## config.mk

```make
export PLATFORM = ihp-sg13g2
export DESIGN_NAME = key_event_queue
export DESIGN_NICKNAME = d
export VERILOG_FILES = /design/src/rtl/key_event_queue.sv
export SDC_FILE = /design/constraint.sdc
export NUM_CORES = 1
export LEC_CHECK = 0
export ABC_AREA = 1
export BUFFER_PORTS_ARGS = -buffer_cell sg13g2_buf_4
export CAP_MARGIN = 10
export CORE_ASPECT_RATIO = 1.1
export CORE_MARGIN = 17
export CORE_UTILIZATION = 40
export CTS_BUF_LIST = sg13g2_buf_16
export DETAILED_ROUTE_END_ITERATION = 10
export PLACE_DENSITY = 0.66
export SYNTH_ARGS = -nofsm -noshare
export SYNTH_HDL_FRONTEND = slang
export SYNTH_SLANG_ARGS = --single-unit
```

## constraint.sdc

```tcl
create_clock -name clk -period 2.7 [get_ports clk]
set_input_delay 0.135 -clock clk [delete_from_list [all_inputs] [get_ports clk]]
set_output_delay 0.135 -clock clk [all_outputs]
set_load 0.05 [all_outputs]
```

## src/rtl/key_event_queue.sv

```systemverilog
// Key event serializer: pending vector, priority scheduler and FWFT event FIFO.
// Optional typematic auto-repeat is compiled in with `define KEY_REPEAT_EN.
module key_event_queue #(
    parameter int DEPTH      = 8,
    parameter int AW         = 3,
    parameter int REPEAT_DLY = 6000000,
    parameter int REPEAT_PER = 1200000
) (
    input  logic          clk,
    input  logic          rst_n,
    input  logic [15:0]   key_out,
    input  logic [15:0]   key_pulse,
    output logic          evt_valid,
    output logic [3:0]    evt_code,
    output logic          evt_rel,
    input  logic          evt_ready,
    output logic [AW:0]   level,
    output logic          ovf,
    input  logic          ovf_clr
);

    logic [15:0] kd;
    logic [31:0] pend;
    logic [31:0] set_v;
    logic [31:0] clr_v;
    logic [15:0] rpt_set;
    logic [4:0]  sel;
    logic        have;
    logic [AW:0] wptr;
    logic [AW:0] rptr;
    logic [AW:0] cnt;
    logic        full;
    logic        pop;
    logic        push;
    logic        drop;
    logic [4:0]  mem [DEPTH];
    logic [4:0]  head;

    // Lowest set bit wins: presses before releases, low keys first.
    always_comb begin
        sel = '0;
        for (int i = 31; i >= 0; i--) begin
            if (pend[i]) sel = 5'(i);
        end
    end

    assign have  = |pend;
    assign cnt   = wptr - rptr;
    assign level = cnt;
    assign full  = (cnt == (AW+1)'(DEPTH));

    assign evt_valid = (cnt != '0);
    assign pop       = evt_valid & evt_ready;
    assign push      = have & (~full | pop);

    assign clr_v = push ? (32'd1 << sel) : 32'd0;
    assign set_v = {kd & ~key_out, key_pulse | rpt_set};

    // A set on a bit that is waiting but not leaving this cycle is lost.
    assign drop = |(set_v & pend & ~clr_v);

    assign head     = mem[rptr[AW-1:0]];
    assign evt_code = evt_valid ? head[3:0] : 4'd0;
    assign evt_rel  = evt_valid & head[4];

    always_ff @(posedge clk or negedge rst_n) begin
        if (!rst_n) begin
            kd   <= '0;
            pend <= '0;
            wptr <= '0;
            rptr <= '0;
            ovf  <= 1'b0;
            for (int i = 0; i < DEPTH; i++) mem[i] <= '0;
        end else begin
            kd   <= key_out;
            pend <= (pend & ~clr_v) | set_v;
            if (push) begin
                mem[wptr[AW-1:0]] <= sel;
                wptr <= wptr + 1'b1;
            end
            if (pop) rptr <= rptr + 1'b1;
            if (drop) begin
                ovf <= 1'b1;
            end else if (ovf_clr) begin
                ovf <= 1'b0;
            end
        end
    end

`ifdef KEY_REPEAT_EN
    logic        rpt_act;
    logic [3:0]  rpt_code;
    logic [3:0]  new_code;
    logic [31:0] rpt_cnt;
    logic        rpt_fire;

    always_comb begin
        new_code = '0;
        for (int i = 15; i >= 0; i--) begin
            if (key_pulse[i]) new_code = 4'(i);
        end
    end

    assign rpt_fire = rpt_act & (rpt_cnt == 32'd1) & key_out[rpt_code];
    assign rpt_set  = rpt_fire ? (16'd1 << rpt_code) : 16'd0;

    // A fresh press always retargets; otherwise count down while held.
    always_ff @(posedge clk or negedge rst_n) begin
        if (!rst_n) begin
            rpt_act  <= 1'b0;
            rpt_code <= '0;
            rpt_cnt  <= '0;
        end else if (|key_pulse) begin
            rpt_act  <= 1'b1;
            rpt_code <= new_code;
            rpt_cnt  <= 32'(REPEAT_DLY);
        end else if (rpt_act) begin
            if (!key_out[rpt_code]) begin
                rpt_act <= 1'b0;
            end else if (rpt_cnt == 32'd1) begin
                rpt_cnt <= 32'(REPEAT_PER);
            end else begin
                rpt_cnt <= rpt_cnt - 32'd1;
            end
        end
    end
`else
    logic [63:0] unused_rpt;

    assign rpt_set    = '0;
    assign unused_rpt = {32'(REPEAT_DLY), 32'(REPEAT_PER)};
`endif

endmodule

```

-- After elaboration in Yosys (flattened, before gate mapping)
Index checks and enable logic that the tools add are counted.
- register bits: 97
- word-level logic and storage cells: 82
- output and inout port bits: 11
- order comparisons: 3
- reduce and logical (&&, ||, !) cells: 5
- bitwise gates (word level): 14
- shift operators: 1
- add/sub/neg operators: 3
- mux-type cells: 42
- equal/unequal tests: 1
- operator list (kind ; number):
    5-bit two-way mux ; 35
    32-bit bitwise AND ; 3
    32-bit OR reduction ; 2
    40-bit bitwise mux ; 1
    32-bit two-way mux ; 1
    32-bit NOT ; 1
    32-bit OR ; 1
    1-bit by 5-bit << shifter with 32-bit output, first input constant ; 1
    16-bit bitwise AND ; 1
    16-bit NOT ; 1
    5-bit binary-select mux with 3-bit select ; 1
    5-bit demux with 3-bit select ; 1
    4-bit by 1-bit adder with 4-bit output, second input constant ; 2
    4-bit greater-or-equal comparator, second input constant ; 2
    3-bit NOT with 4-bit output ; 2
    4-bit equality test, second input constant ; 1
    4-bit by 1-bit < comparator with 1-bit output, second input constant ; 1
    4-bit two-way mux ; 1
    4-bit nonzero test ; 1
    4-bit subtractor ; 1
    1-bit bitwise AND ; 3
    1-bit two-way mux ; 2
    2-bit nonzero test ; 1
    1-bit logical AND ; 1
    2 further kinds ; 2

-- Depth between registers and ports, before layout
Gate-level depths: netlist of run 1.
- depth in word-level cells: 38
- gate-level depth with buffers: 41
- mapped depth without buffers: 41

-- Worst setup path after synthesis of run 1
No wires, ideal clock.
- path kind: register to register
- start: reg rptr[1]
- end: reg ovf
- clock period less this slack: 2.109 ns
- path slack: 0.591 ns
- library setup time: 0.119 ns
- stages on the path, launching flop included: 18
- path buffers: 2
- arrival time: 1.990 ns
- cells stage by stage: dfrbpq_1 -> buf_2 -> xnor2_1 -> inv_1 -> nor2_1 -> a21oi_1 -> xnor2_1 -> nor3_1 -> nand3b_1 -> nand2_1 -> inv_1 -> buf_1 -> nand3_1 -> nand3_1 -> nand3_1 -> nor3_1 -> nor2b_2 -> nand2_2
- cells in the longest elaborated chain, start to end: 10
- elaborated cells on any way between the ends: 13
- ends and longest elaborated chain (element ; RTL line ; source):
    start: declaration ; 30 ; logic [AW:0] rptr;
    start signal: assignment ; 81 ; if (pop) rptr <= rptr + 1'b1;
    4-bit subtractor * ; 48 ; assign cnt = wptr - rptr;
    named net level[2] ; 17 ; output logic [AW:0] level,
    4-bit nonzero test / 4-bit equality test (equally long branches) ; 52, 50 ;
    1-bit bitwise AND / 1-bit NOT (equally long branches) ; 53, 54 ;
    1-bit OR * ; 54 ; assign push = have & (~full | pop);
    1-bit bitwise AND * ; 54 ;
    32-bit two-way mux * ; 56 ; assign clr_v = push ? (32'd1 << sel) : 32'd0;
    32-bit NOT * ; 60 ; assign drop = |(set_v & pend & ~clr_v);
    32-bit bitwise AND * ; 60 ;
    32-bit OR reduction * ; 60 ;
    1-bit two-way mux / 2-bit nonzero test (equally long branches) ; n/a ;
    end signal: assignment ; 72 ; ovf <= 1'b0;
    end signal: assignment ; 83 ; ovf <= 1'b1;
    end signal: assignment ; 85 ; ovf <= 1'b0;
    end: declaration ; 18 ; output logic ovf,
Mark *: on every way through the listed nets, which the timed path passes. The rest lies on a longest branch.
A chain may end at the register's enable or synchronous reset.

-- Final worst setup path of run 1
- start: reg pend[31]
- end: reg ovf
- cells in the longest elaborated chain, start to end: 38
- elaborated cells on any way between the ends: 42
- ends and longest elaborated chain (element ; RTL line ; source):
    start: declaration ; 23 ; logic [31:0] pend;
    start signal: assignment ; 76 ; pend <= (pend & ~clr_v) | set_v;
    5-bit two-way mux (32 in series) ; 43 ; if (pend[i]) sel = 5'(i);
    1-bit by 5-bit << shifter with 32-bit output ; 56 ;
    32-bit two-way mux ; 56 ;
    32-bit NOT ; 60 ;
    32-bit bitwise AND * ; 60 ;
    32-bit OR reduction * ; 60 ;
    1-bit two-way mux / 2-bit nonzero test (equally long branches) ; n/a ;
Every way passes the cells marked *; elsewhere a longest branch is shown, timed or not.

==> results.md, run 1 <==
* Starting Density at 40.85%
* CTS Sinks at 97
* Simple logic cell fraction of the synthesized area at 27.91%
* Final-report setup violation count at 0
* Drt drc at 0
* Critical path peak fanout at 4
* Drt pass-1 iters at 5
* Wire per inst at 25.73 µm
* Number of synthesized register bits at 97
* CTS Buf Count at 17
* Nets@finish at 723
* Root Buffer: buf_16
* Die Span X at 177.5 µm
* Crit. End Element: flip-flop
* Vias at 4333
* Pins over their fanout limit at 1
* Crit-path most repeated cell: nand2_2
* CTS tree: built
* Die area at 34040 µm²
* R2r worst-path depth at 40
* Outcome: complete, but fails checks
* Antenna viol nets, final at 0
* Clock skew at 0.006943 ns
* Post-synth top area share at 52.47%
* Max-slew violation count at 0
* Max clock buf depth at 2
* Vias per std cell at 6.190
* Sequential-to-total area share from yosys stat at 52.47%
* Cell variety after synth at 31
* VDD IR max at 0.01095 V
* Mapped cell area at 9056 µm²
* Main combinational cell family by area after synthesis: simple AND/OR/NAND/NOR gates
* Max incr delay on CP at 0.21 ns
* Vias in the first global route at 4448
* Net Count, Synth at 610
* Area leader, netlist: dfrbpq_1
* # fillers at 1286
* Register area at 4752 µm²
* Setup TNS at 0 ns
* Worst-margin pin slew at 0.5980 ns
* Initial drt markers at 250
* RSZ-0062 raised after global routing: false
* Tap Cells at 0
* Slew headroom at 76.15%
* WS Path Type: flip-flop to flip-flop
* Syn avg cell area at 15.78 µm²
* Max-capacitance violation count at 0
* Core area at 22170 µm²
* Pin count of the biggest net entering global routing at 17
* Clock Pin Slew Worst Setup and Hold Paths at 0.03 ns
* Hold path startpoint: key_pulse[7]
* CTS H-tree depth at 4
* Mux cell area share after synthesis at 1.202%
* Area grow syn2layout at 22.24%
* Req. time, crit path at 2.80 ns
* Lkg Pwr at 760.6 nW
* Half-perimeter wire length after placement at 14280 µm
* Crit path from: pend[31]$_DFF_PN0_
* GRT overflow at 0
* Hold path depth at 2
* Ant. Diodes at 0
* Worst r2r src: pend[31]$_DFF_PN0_
* Die height at 191.8 µm
* Failing checks: fanout limit
* Final hold vios at 0
* Total routed wirelength at 18010 µm
* I/O Buffers at 46
* Clock Latency Late Sink at 0.22 ns
* CP max-delay cell: dfrbpq_1
* Initial antenna violation count at 0
* Complex-gate fraction of the synthesized area at 10.86%
* First-pass GRT wire length at 28660 µm
* Top_reg_cell synth: dfrbpq_1
* Top achievable clock speed at 400.9 MHz
* Top cells by area, synth: dfrbpq_1, nand3_1, a21oi_1
* Io pins at 47
* Total track usage at 7.401%
* Worst Hold Class: input port to flip-flop
* Area of the multi-input gates at 3841 µm²
* Final min period at 2.495 ns
* Fin crit share at 92.39%
* Routability congestion estimate from global placement at 0.4879
* Number of synthesis warnings at 1
* CP arrival at 2.60 ns
* Gate Count Post-Synth at 574
* Pwr Density at 497.1 nW/µm²
* Post-synthesis xor/xnor area fraction at 2.404%
* Critical path launch point type: flip-flop
* Total chip power at 0.005502 W
* Ratio of cells with drive above 1 in the final layout at 17.00%
* FP Rows at 41
## synth_stat cells (6+ instances only)
cell      number
dfrbpq_1      97
nand3_1       66
inv_1         53
a21oi_1       51
nand2_1       51
nor2_1        51
nand2_2       35
a21o_1        22
o21ai_1       21
nor2b_1       16
buf_1         14
nor3_1        14
nand2b_1      10
xnor2_1       10
nand4_1        8
mux2_1         6
or2_1          6
## layout make-up
class | instances | share of cell area (%)
Timing Repair Buffer | 112 | 11.70
Sequential cell | 97 | 42.93
Inverter | 58 | 2.967
Multi-Input combinational cell | 401 | 34.70
Clock buffer | 17 | 6.966
Clock inverter | 15 | 0.7376
## path summary, 6_finish.rpt
kind,slack (ns),end
worst max register to register,0.21,ovf$_DFFE_PN0P_
worst min-delay path,0.08,pend[7]$_DFF_PN0_
min in group asynchronous,0.14,pend[16]$_DFF_PN0_
worst min register to register,0.29,rptr[3]$_DFFE_PN0P_
max in group asynchronous,1.77,rptr[1]$_DFFE_PN0P_
worst max-delay path,0.21,ovf$_DFFE_PN0P_
## through the flow
stage,setup slack (ns),instance area [µm²],hold WS (ns),std cells,util [%]
6_report,0.2054,11070,0.08129,700,49.93
5_1_grt,0.01361,11070,0.06725,700,49.93
4_1_cts,0.1612,11030,0.06740,695,49.75
3_5_place_dp,0.1721,9914,0.2301,647,44.72
3_3_place_gp,0.2679,9914,0.2312,647,44.72
2_1_floorplan,0.5912,9056,0.1672,574,-
## worst max-delay path: cells and delay by family (launching register included)
family        cells  cell delay [ns]
flops             1             0.21
simple gates     39             2.02
buf+inv           1             0.11
## routing by layer
layer / GRT usage, % / vias up / routed length (µm)
Metal1: - / 2220 / -
Metal2: 19.06 / 1998 / 9668
Metal3: 11.26 / 115 / 7619
Metal4: 0.1453 / 0 / 727
Metal5: 0 / - / 0
## report_power, final
part | internal, W | switching, W
sequential | 0.00230 | 0.000131
combinational | 0.000637 | 0.00105
clock | 0.000925 | 0.000459
## layout by cell type, fill, tap and decap left out, types with 3 or more instances in the layout
cell type	Yosys	final
a21o_1	22	22
nor3_2	3	3
dlygate4sd3_1	0	16
nand3_1	66	66
nand2_2	35	36
dfrbpq_1	97	97
buf_16	0	17
nor2_2	5	5
o21ai_1	21	21
nor2_1	51	51
or2_1	6	6
nand2_1	51	50
nor3_1	14	14
and3_1	5	5
a21oi_1	51	51
nor2b_2	4	4
inv_1	53	68
nand4_1	8	8
xor2_1	5	5
inv_2	4	4
mux2_1	6	6
nor4_1	5	5
nor2b_1	16	16
xnor2_1	10	10
buf_4	0	46
buf_1	14	48
nand2b_1	10	10
## state kept, by name, summed over array words and instances (netlist names)
name	flops
wptr	4
kd	16
pend	32
rptr	4
ovf	1
mem	40
## logic make-up after synthesis
kind of cell	after synthesis
multiplexers	6
AND/OR/NAND/NOR	282
AO/OA/AOI/OAI	98
flip-flops	97
XOR/XNOR	15
buffers and inverters	76
## what timing repair did
| item | 4_1_cts | 5_1_grt |
|---|---|---|
| setup buffers | 0 | 5 |
| setup endpoints to repair | 0 | 1 |
| hold buffers | 16 | 0 |
| gates resized for setup | 0 | 1 |
| endpoints found under the hold margin | 16 | 0 |
Power figures use the tool's default switching activity.
==> inputs of run 2 (changes only) <==
Settings changed: CORE_MARGIN 17 to 24.
==> run 2 against run 1 <==
The run still ends with fanout limit unresolved. Final cell count increased by 1.3%. Critical path depth increased by 1. Global-route usage decreased by 1.0 points. Combinational power about the same.
==> results.md, run 2 (synthesized netlist as in run 1, its figures left out) <==
* R2r worst-path depth at 41
* Biggest regs: mem (40), pend (32), kd (16)
* Die area at 39400 µm²
* Core area at 22170 µm²
* Root Buffer: buf_16
* Max incr delay on CP at 0.19 ns
* CP arrival at 2.58 ns
* Crit. End Element: flip-flop
* Total track usage at 6.389%
* CTS tree: built
* Failing checks: fanout limit
* Hold path depth at 2
* Vias in the first global route at 4435
* Fin cells at 709
* Max-slew violation count at 0
* Pwr Density at 492.3 nW/µm²
* Worst-margin pin slew at 0.4245 ns
* GRT Metal2 Usage at 16.26%
* Half-perimeter wire length after placement at 14170 µm
* GR Util Metal4 at 0.1705%
* Critical path peak fanout at 4
* CTS Sinks at 97
* Pins over their fanout limit at 1
* CTS Buf Count at 17
* Top achievable clock speed at 400.7 MHz
* Drt drc at 0
* Total routed wirelength at 18110 µm
* Die Span X at 191.5 µm
* CP max-delay cell: dfrbpq_1
* Crit path from: pend[30]$_DFF_PN0_
* Clock Pin Slew Worst Setup and Hold Paths at 0.03 ns
* Ant. Diodes at 0
* Req. time, crit path at 2.79 ns
* Antenna viol nets, final at 0
* Crit Reg-Reg Endpoint: ovf$_DFFE_PN0P_
* # fillers at 1258
* Final hold vios at 0
* Clock skew at 0.02307 ns
* Max clock buf depth at 2
* Initial antenna violation count at 0
* GRT overflow at 0
* Max reg flops at 40
* Routability congestion estimate from global placement at 0.4998
* Vias per std cell at 6.126
* Fin crit share at 92.43%
* Die height at 205.8 µm
* Crit-path most repeated cell: nand2_2
* CP delay by family, top: simple AND/OR/NAND/NOR gates
* Hold path startpoint: key_pulse[8]
* Critical path buffers and inverters at 2
* Max-capacitance violation count at 0
* VDD IR max at 0.01042 V
* First-pass GRT wire length at 28550 µm
* GR peak layer: Metal2
* Slew headroom at 83.07%
* Drt pass-1 iters at 4
* GR Metal3 Demand/Resource at 9.843%
* Clock Latency Late Sink at 0.23 ns
* Starting Density at 40.85%
* Final-report setup violation count at 0
* Lkg Pwr at 757.4 nW
* Wire per inst at 25.54 µm
* Worst r2r src: pend[30]$_DFF_PN0_
* Ratio of cells with drive above 1 in the final layout at 18.34%
* Final setup margin at 0.2045 ns
* Final min period at 2.495 ns
* WS Path Type: flip-flop to flip-flop
* Outcome: complete, but fails checks
* DP Worst Slack at 0.1557 ns
* CTS H-tree depth at 4
* Nets@finish at 732
* R2R Setup Slk at 0.20 ns
* Tap Cells at 0
* Worst Hold Class: input port to flip-flop
* Dpl cells at 642
* Io pins at 47
* Hold Crit Endpoint: pend[8]$_DFF_PN0_
* Register with the most flip-flops: mem
* Area grow syn2layout at 23.48%
* Critical path launch point type: flip-flop
* Most frequent cells in the layout: dfrbpq_1, inv_1, nand3_1
* Initial drt markers at 259
* Vias at 4343
* FP Rows at 41
* Pin count of the biggest net entering global routing at 17
* Most common cell after layout, fill and taps aside: dfrbpq_1
* I/O Buffers at 46
## run 2: changes by cell type in the layout (fill, tap and decap cells not counted)
cell	change
buf_1	+5
dfrbpq_2	+2
buf_8	+1
dfrbpq_1	-2
inv_1	-1
nand2_2	+1
nor2_2	+3
nand2_1	-1
inv_2	+1
nor2_1	-3
buf_4	+1
buf_2	+2
## run 2: where the power goes
group          internal [W]  switching (W)
Clock              0.000924       0.000440
Sequential          0.00230       0.000139
Combinational      0.000656        0.00105
## run 2: metrics by stage
stage          utilization, %  TNS [ns]  power [W]  area [µm²]  hold WS (ns)
2_1_floorplan               -         0   0.003529        9056        0.1672
3_3_place_gp            44.58         0   0.004075        9883        0.2304
3_5_place_dp            44.58         0   0.004103        9883        0.2304
4_1_cts                 49.53         0   0.005508       10980      0.002248
5_1_grt                 50.44  -0.02362   0.005775       11180       0.06833
6_report                50.44         0   0.005505       11180       0.08936
## run 2: worst register-to-register path: cells and delay by family (launching register included)
family,cells,stage delay [ns]
buffers and inverters,2,0.14
flip-flops,1,0.19
AND/OR/NAND/NOR,39,2.00
## run 2: area by class of cell
cell class                 instances  area (µm²)  area share [%]
sequential                        97        4756           42.53
clock inverter                    15       81.65          0.7302
clock buffer                      17       771.1           6.896
timing repair buffer             121        1388           12.41
multi-input combinational        401        3856           34.48
inverter                          58       330.2           2.953
## run 2: timing repair
action,in CTS,in global routing
setup buffers,0,19
hold buffers,15,1
hold endpoints to repair,15,1
endpoints found under the setup margin,0,2
gates resized for setup,0,10
## run 2: per-layer routing
layer,vias up,wire length [µm],share of wire [%]
Metal5,-,0,0
Metal4,0,590,3.3
Metal3,108,7678,42
Metal2,1996,9840,54
Metal1,2239,-,-
## run 2: worst max path at each step
stage | to | slack [ns] | cells past startpoint
floorplan | ovf$_DFFE_PN0P_ | 0.59 | 17
global placement | ovf$_DFFE_PN0P_ | 0.21 | 39
detailed placement | ovf$_DFFE_PN0P_ | 0.16 | 39
CTS | ovf$_DFFE_PN0P_ | 0.12 | 39
global route | ovf$_DFFE_PN0P_ | -0.02 | 40
finish | ovf$_DFFE_PN0P_ | 0.20 | 41
==> inputs of run 3 (changes only) <==
Settings changed: REMOVE_ABC_BUFFERS set to 1.
==> run 3 against run 2 <==
The flow still finishes with violations (fanout limit). Non-clock buffer count is 16 lower. Global-route usage is essentially flat. Register-to-register slack got worse by 0.03 ns. Sequential power is essentially flat. Worst setup slack got worse by 0.029 ns. Maximum frequency decreased by 1.1%. Clock power about the same. Die area unchanged. Power is 0.31% lower. Utilization fell by 0.77 points. Count of clock-buffer cells in the layout unchanged. Clock skew is 0.013 ns lower. Critical endpoint unchanged.
==> results.md, run 3 (synthesized netlist as in run 1, its figures left out) <==
* Outcome: complete, but fails checks
* Failing checks: fanout limit
* GR Util Metal4 at 0.1705%
* Lkg Pwr at 774.6 nW
* Max-slew violation count at 0
* # fillers at 1238
* Vias in the first global route at 4420
* Fin crit share at 93.49%
* FP Rows at 41
* Most frequent cells in the layout: dfrbpq_1, inv_1, nand3_1
* CP max-delay cell: dfrbpq_1
* CTS Buf Count at 17
* Pwr Density at 498.4 nW/µm²
* Layout Utilization at 49.67%
* Clock Pin Slew Worst Setup and Hold Paths at 0.03 ns
* Final min period at 2.524 ns
* WS Path Type: flip-flop to flip-flop
* Fin cells at 693
* Final-report setup violation count at 0
* GR peak layer: Metal2
* Switching power at 0.001633 W
* Clock Latency Late Sink at 0.22 ns
* WHS at 0.07645 ns
* CTS tree: built
* RSZ-0062 raised after global routing: false
* Antenna viol nets, final at 0
* Worst Hold Class: input port to flip-flop
* Die height at 205.8 µm
* Tap Cells at 0
* Starting Density at 40.85%
* Critical path peak fanout at 4
* Max reg flops at 40
* Cell-internal power at 0.003854 W
* I/O Buffers at 46
* Area grow syn2layout at 21.60%
* Drt drc at 0
* Critical path launch point type: flip-flop
* VDD IR max at 0.01032 V
* First-pass GRT wire length at 28610 µm
* Sequential power share at 44.2%
* Vias per std cell at 6.253
* Pins over their fanout limit at 1
* Vias at 4333
* Initial antenna violation count at 0
* Max clock buf depth at 2
* Setup TNS at 0 ns
* Ant. Diodes at 0
* Clk network pwr share at 25.1%
* Total track usage at 6.349%
* GRT Metal2 Usage at 15.99%
* Comb power frac at 30.7%
* Req. time, crit path at 2.81 ns
* Worst-margin pin slew at 0.3867 ns
* Dpl cells at 642
* Top achievable clock speed at 396.2 MHz
* GR Metal3 Demand/Resource at 9.913%
* Nets@finish at 716
* Io pins at 47
* Max incr delay on CP at 0.21 ns
* Core area at 22170 µm²
* CTS Sinks at 97
* CTS H-tree depth at 4
* Final hold vios at 0
* Max-capacitance violation count at 0
* Crit-path most repeated cell: nand2_2
* GRT overflow at 0
* Root Buffer: buf_16
* Ratio of cells with drive above 1 in the final layout at 16.74%
* Biggest regs: mem (40), pend (32), kd (16)
* Slew headroom at 84.58%
* Initial drt markers at 182
* Crit. End Element: flip-flop
* Most common cell after layout, fill and taps aside: dfrbpq_1
* Register with the most flip-flops: mem
* CP arrival at 2.63 ns
* Drt pass-1 iters at 4
* Die Span X at 191.5 µm
* Switching share of power at 29.75%
* Die area at 39400 µm²
* Clock skew at 0.009595 ns
* Wire per inst at 26.24 µm
* Total routed wirelength at 18180 µm
* Half-perimeter wire length after placement at 14420 µm
* Routability congestion estimate from global placement at 0.4981
* Pin count of the biggest net entering global routing at 17
==> run 3: cell types whose count changed in the layout (fill, tap and decap cells not counted), moves of 2 or more <==
cell      change
dfrbpq_2      -2
nand2_1       +2
nor2_1        +3
dfrbpq_1      +2
nand2_2       -2
buf_1        -10
buf_2         -4
nor2_2        -3
==> run 3: worst paths after layout <==
path                            slack [ns]                  end                 from  depth (start not counted)
min in group asynchronous             0.13    pend[8]$_DFF_PN0_                rst_n                          1
worst max-delay path                  0.18      ovf$_DFFE_PN0P_   pend[31]$_DFF_PN0_                         39
worst min-delay path                  0.08   pend[13]$_DFF_PN0_        key_pulse[13]                          2
max in group asynchronous             1.77   pend[28]$_DFF_PN0_                rst_n                          4
worst min register to register        0.28  rptr[3]$_DFFE_PN0P_  rptr[3]$_DFFE_PN0P_                          1
worst max register to register        0.18      ovf$_DFFE_PN0P_   pend[31]$_DFF_PN0_                         39
==> run 3: timing repair <==
item	CTS	global route
setup buffers	0	3
hold buffers	14	2
resized for setup	0	0
hold endpoints to repair	14	2
endpoints found under the setup margin	0	1
==> run 3: layout make-up <==
class,count,area (µm²),area share [%]
Clock inverter,15,81.65,0.7415
Timing Repair Buffer,105,1241,11.27
Clock buffer,17,771.1,7.003
Multi-Input combinational cell,401,3837,34.85
Inverter,58,328.4,2.982
Sequential cell,97,4752,43.15
==> run 3: power by group through the flow <==
stage / sequential [W] / clock (W) / combinational, W
detailed placement: 0.00244 / 0 / 0.00166
finish: 0.00243 / 0.00138 / 0.00168
global placement: 0.00243 / 0 / 0.00164
global route: 0.00245 / 0.00145 / 0.00185
floorplan: 0.00243 / 0 / 0.00106
CTS: 0.00242 / 0.00139 / 0.00169
==> run 3: routing by layer <==
| layer | vias to the layer above | wire (µm) |
|---|---|---|
| Metal2 | 2016 | 9692 |
| Metal4 | 8 | 607 |
| Metal1 | 2203 | - |
| Metal5 | - | 18 |
| Metal3 | 106 | 7865 |
==> run 3: worst max-delay path, delay by kind of cell, from the launching register on <==
kind | cells | cell delay [ns]
simple gates | 39 | 2.18
flops | 1 | 0.21
==> run 3: metrics by stage <==
stage	cell area [µm²]	worst slack [ns]	total power [W]
global route	11010	0.02979	0.005745
global placement	9876	0.1825	0.004065
detailed placement	9876	0.1702	0.004101
CTS	10960	0.1744	0.005509
finish	11010	0.1757	0.005488
floorplan	8918	0.3078	0.003491
